[src/rtl/int_sequencer.sv]
// Interrupt entry/exit sequencer: drains the pipe, pushes PC and flags through the
// shared data-memory port, vectors to the ISR; RTI pops them back in reverse order.
module int_sequencer #(
   parameter int              W            = 16,
   parameter int              PC_W         = 32,
   parameter int              DRAIN_CYCLES = 3,
   parameter logic [PC_W-1:0] VECTOR       = 32'h0000_0020
) (
   input  logic            clk,
   input  logic            rst,
   input  logic            interrupt,
   input  logic            pipe_ready,
   input  logic            rti_req,
   input  logic [PC_W-1:0] epc,
   input  logic [2:0]      flags_in,
   input  logic            mem_ack,
   input  logic [W-1:0]    mem_rdata,
   output logic            stall,
   output logic            flush,
   output logic            mem_req,
   output logic            mem_push,
   output logic [W-1:0]    mem_wdata,
   output logic            pc_load,
   output logic [PC_W-1:0] pc_val,
   output logic            flags_load,
   output logic [2:0]      flags_out,
   output logic            in_isr
);

   localparam int            CW       = (DRAIN_CYCLES > 1) ? $clog2(DRAIN_CYCLES) : 1;
   localparam logic [CW-1:0] DRAIN_LD = CW'(DRAIN_CYCLES - 1);

   typedef enum logic [3:0] {
      IDLE, FLUSH, DRAIN, PUSH_HI, PUSH_LO, PUSH_FL, VEC,
      RSTALL, POP_FL, POP_LO, POP_HI, RESTORE
   } state_t;

   state_t          state, nxt;
   logic            pending;
   logic [CW-1:0]   cnt;
   logic [PC_W-1:0] epc_r;
   logic [2:0]      flags_r;
   logic [2:0]      pop_fl;
   logic [W-1:0]    pop_lo;
   logic            take;

   always_comb begin
      nxt = state;
      case (state)
         IDLE: begin
            // RTI has priority over a simultaneously eligible interrupt
            if (rti_req && in_isr)                      nxt = RSTALL;
            else if (pending && !in_isr && pipe_ready)  nxt = FLUSH;
         end
         FLUSH:   nxt = DRAIN;
         DRAIN:   if (cnt == '0) nxt = PUSH_HI;
         PUSH_HI: if (mem_ack) nxt = PUSH_LO;
         PUSH_LO: if (mem_ack) nxt = PUSH_FL;
         PUSH_FL: if (mem_ack) nxt = VEC;
         VEC:     nxt = IDLE;
         RSTALL:  nxt = POP_FL;
         POP_FL:  if (mem_ack) nxt = POP_LO;
         POP_LO:  if (mem_ack) nxt = POP_HI;
         POP_HI:  if (mem_ack) nxt = RESTORE;
         RESTORE: nxt = IDLE;
         default: nxt = IDLE;
      endcase
   end

   assign take = (state == IDLE) && (nxt == FLUSH);

   // Outputs are decoded from the next state so they are valid the cycle a state is entered
   always_ff @(posedge clk) begin
      if (!rst) begin
         state      <= IDLE;
         pending    <= 1'b0;
         cnt        <= '0;
         epc_r      <= '0;
         flags_r    <= '0;
         pop_fl     <= '0;
         pop_lo     <= '0;
         stall      <= 1'b0;
         flush      <= 1'b0;
         mem_req    <= 1'b0;
         mem_push   <= 1'b0;
         mem_wdata  <= '0;
         pc_load    <= 1'b0;
         pc_val     <= '0;
         flags_load <= 1'b0;
         flags_out  <= '0;
         in_isr     <= 1'b0;
      end else begin
         state   <= nxt;
         pending <= interrupt | (pending & ~take);
         if (take) begin
            epc_r   <= epc;
            flags_r <= flags_in;
         end
         if (nxt == DRAIN && state != DRAIN) cnt <= DRAIN_LD;
         else if (state == DRAIN && cnt != '0) cnt <= cnt - 1'b1;
         if (mem_ack && state == POP_FL) pop_fl <= mem_rdata[2:0];
         if (mem_ack && state == POP_LO) pop_lo <= mem_rdata;

         stall    <= (nxt != IDLE);
         flush    <= (nxt == FLUSH) || (nxt == RSTALL);
         mem_req  <= (nxt == PUSH_HI) || (nxt == PUSH_LO) || (nxt == PUSH_FL) ||
                     (nxt == POP_FL)  || (nxt == POP_LO)  || (nxt == POP_HI);
         mem_push <= (nxt == PUSH_HI) || (nxt == PUSH_LO) || (nxt == PUSH_FL);
         case (nxt)
            PUSH_HI: mem_wdata <= epc_r[PC_W-1:W];
            PUSH_LO: mem_wdata <= epc_r[W-1:0];
            PUSH_FL: mem_wdata <= {{(W-3){1'b0}}, flags_r};
            default: mem_wdata <= '0;
         endcase

         pc_load    <= (nxt == VEC) || (nxt == RESTORE);
         flags_load <= (nxt == RESTORE);
         case (nxt)
            VEC:     pc_val <= VECTOR;
            // high half arrives on the same ack that moves us into RESTORE
            RESTORE: pc_val <= PC_W'({mem_rdata, pop_lo});
            default: pc_val <= '0;
         endcase
         flags_out <= (nxt == RESTORE) ? pop_fl : 3'b000;

         if (nxt == VEC)          in_isr <= 1'b1;
         else if (nxt == RESTORE) in_isr <= 1'b0;
      end
   end

endmodule

[config.mk]
export PLATFORM = asap7
export DESIGN_NAME = int_sequencer
export DESIGN_NICKNAME = d
export VERILOG_FILES = /design/src/rtl/int_sequencer.sv
export SDC_FILE = /design/constraint.sdc
export NUM_CORES = 1
export LEC_CHECK = 0
export BUFFER_PORTS_ARGS = -buffer_cell BUFx2_ASAP7_75t_R
export CORE_UTILIZATION = 55
export CORNER = BC
export CTS_CLUSTER_DIAMETER = 8
export CTS_CLUSTER_SIZE = 14
export DETAILED_ROUTE_END_ITERATION = 8
export PLACE_DENSITY = 0.81
export REMOVE_ABC_BUFFERS = 1
export SYNTH_ARGS = -nofsm -noshare
export SYNTH_HDL_FRONTEND = slang
export SYNTH_SLANG_ARGS = --single-unit
[constraint.sdc]
# times in ps, capacitances in fF
create_clock -name clk -period 280 [get_ports clk]
set_input_delay 28 -clock clk [delete_from_list [all_inputs] [get_ports clk]]
set_output_delay 28 -clock clk [all_outputs]
set_load 10 [all_outputs]
==> out/metrics.csv <==
metric,value,unit
status,"finished, final reports clean",
syn_area,67.5,um2
fin_area,89.9,um2
fmax,4130,MHz
area_delta_synth_final,33.0,%
cp.required,330,ps
synth-warning-count,1,
synth_comb_area_leader,compound AO/OA/AOI/OAI gates,
p_sw_share,25.6,%
crit_buf_inv,1,
peakVddDrop,12000,uV
tritoncts,done,
cts_htree_levels,4,
ys_ff_latch,119,
grt_max_degree,95,
seqPwrFrac,40.1,%
cp-start-kind,flip-flop,
yosys-top-cells-area,"DFFHQNx1 51%, OA211x2 9.7%, OAI21x1 6.2%",
finalHoldViolCount,0,
ios,115,
drt-pass1-iter-count,4,
p_switching,504,uW
dp_hpwl,821,um
period_needed,242,ps
routed_wl,1340,um
die_area,171,um2
nFillCells,522,
arrival,293,ps
first_iter_violations,117,
clockBufferDepth,2,
synth_adder_area_share,0,%
synth_flop_cell,DFFHQNx1,
worstPathCellList,"NAND2x1, AO21x2, AND4x2, BUFx6f, AND3x1, OA21x2",
clock-root-buffer,BUFx4,
pwr-share-comb,18.4,%
wl_per_cell,1.68,um
synthMostInstantiatedCell,DFFHQNx1,
dpl_cell_area,76.0,um2
synth_top_area_share,51.4,%
die_x,13.1,um
synth_compound_area_share,23.5,%
fp-row-count,40,
synth.largest_area_cell,DFFHQNx1,
crit_fanout,25,
overflow,0,
critical_path_class,reg2reg,
grt_pass1_vias,4820,
grt_pass1_wl,2110,um
cpMaxStageDelayCell,DFFHQNx1,
tightest_slew,117,ps
p_leak,55.5,nW
slew_violations,0,
power,1.97,mW
clkPwrFrac,41.5,%
cts.sinks,119,
min_path_type,in2reg,
wl_m3,647,um
synth_xor_xnor_area_share,0.237,%
finalCritPeriodShare,86.6,%
m4_length,171,um
drive_above_1_share,49.2,%
die_h,13.1,um
syn_inst,487,
grt.total_usage,9.54,%
synthSimpleGateAreaFrac,14.1,%
n_antenna_cell,0,
synthArstFlopShare,0,%
synth_cell_type_count,30,
synth_area_per_cell,0.139,um2
cpPeakStageDelay,65,ps
rsz0062_at_grt,no,
vias,5048,
cts_buffers,17,
fin_skew,3.45,ps
nNetsFinal,762,
place_congestion,0.537,
clk_pin_slew,11,ps
drt.antenna.violating_nets,0,
coreArea,119,um2
yosysSeqAreaShare,51.4,%
port-buffer-count,114,
drt-m2-wl,469,um
post-route-drc-count,0,
synth_common_cells,"119 x DFFHQNx1, 86 x INVx1, 56 x OA211x2, 37 x NOR2x1, 36 x OAI21x1",
slew_headroom,63.5,%
worst_setup_path_end_kind,flip-flop,
intPower,1.47,mW
cp_top_family,simple AND/OR/NAND/NOR gates,
drv_cap,0,
start_util,56.8,%
setup_violations,0,
routed_via_density,6.34,
clk_latency,60,ps
p_per_area,21900,mW/mm2
-- layout by cell type (no fill, tap or decap), types with 2 or more instances in the layout --
cell type	count
OR4x1	3
BUFx3	6
INVx2	2
AND2x2	3
OA21x2	14
NOR2x1	37
OAI21x1	36
AND4x1	3
AND3x1	27
OR2x2	3
BUFx10	16
AO32x1	13
NAND2x1	23
BUFx6f	5
AOI211x1	2
BUFx2	228
OAI22x1	4
DFFHQNx1	119
AO21x1	7
BUFx24	2
OR3x1	2
BUFx12	4
INVx1	86
OA211x2	56
INVx3	2
-- registers in the layout (all words and copies together), names as in the netlist, 2 cells and up --
signal,count
epc_r,32
pc_val,32
mem_wdata,16
pop_lo,16
state,4
flags_out,3
flags_r,3
pop_fl,3
cnt,2
-- power by group through the flow --
stage | logic, mW | registers [mW] | clock network [mW]
CTS | 0.355 | 0.790 | 0.821
global placement | 0.322 | 0.807 | 0
global route | 0.378 | 0.792 | 0.845
finish | 0.364 | 0.790 | 0.818
detailed placement | 0.326 | 0.808 | 0
floorplan | 0.265 | 0.806 | 0
-- kinds of logic after synthesis --
| kind of cell | Yosys count |
|---|---|
| and+or+nand+nor | 105 |
| buffers and inverters | 125 |
| xor gates and xnor gates | 1 |
| DFF | 119 |
| AOI/OAI and AO/OA | 137 |
-- worst min-delay path, cell delays in order --
cell and delay [ps]:
BUFx2 11, BUFx2 13, OA211x2 21
-- layout make-up --
| type | count | area [um2] | share of cell area [%] |
|---|---|---|---|
| clock inverters | 3 | 0.248 | 0.276 |
| well taps | 80 | 2.33 | 2.60 |
| multi-input cells | 243 | 25.5 | 28.4 |
| inverters | 88 | 3.88 | 4.32 |
| clock buffers | 27 | 5.51 | 6.13 |
| flip-flops and latches | 119 | 34.7 | 38.6 |
| repair buffers | 236 | 17.7 | 19.6 |
-- per-layer routing --
layer  part of all wire (%)  GRT usage (%)  vias up
M1                        -              -     2054
M2                       35           20.2     2609
M3                       48           18.7      324
M4                       13           4.43       61
M5                      3.6           3.52        0
M6                        0              0        0
M7                        0              0        -
-- worst paths after layout --
path	start	end	slack, ps	cells after the start
min	mem_rdata[7]	pop_lo[7]	2	3
min reg2reg	pop_lo[9]	pc_val[9]	35	1
max	state[2]	mem_wdata[2]	38	6
max reg2reg	state[2]	mem_wdata[2]	38	6
-- timing repair --
action / CTS / global route
endpoints found under the hold margin: 73 / 19
setup buffers: 0 / 0
hold buffers: 92 / 19
resized for setup: 0 / 0
-- through the flow --
step | hold WS [ps] | cells | utilization (%) | worst slack [ps] | TNS [ps]
6_report | 2.02 | 796 | 75.5 | 37.6 | 0
5_1_grt | 0.139 | 796 | 75.5 | 37.9 | 0
4_1_cts | 0.0220 | 777 | 74.4 | 43.8 | 0
3_5_place_dp | 38.2 | 655 | 63.9 | 42.1 | 0
3_3_place_gp | 38.2 | 655 | 63.9 | 45.2 | 0
2_1_floorplan | 27.5 | 450 | - | -91.0 | -4487
(Power assumes the default switching activity.)
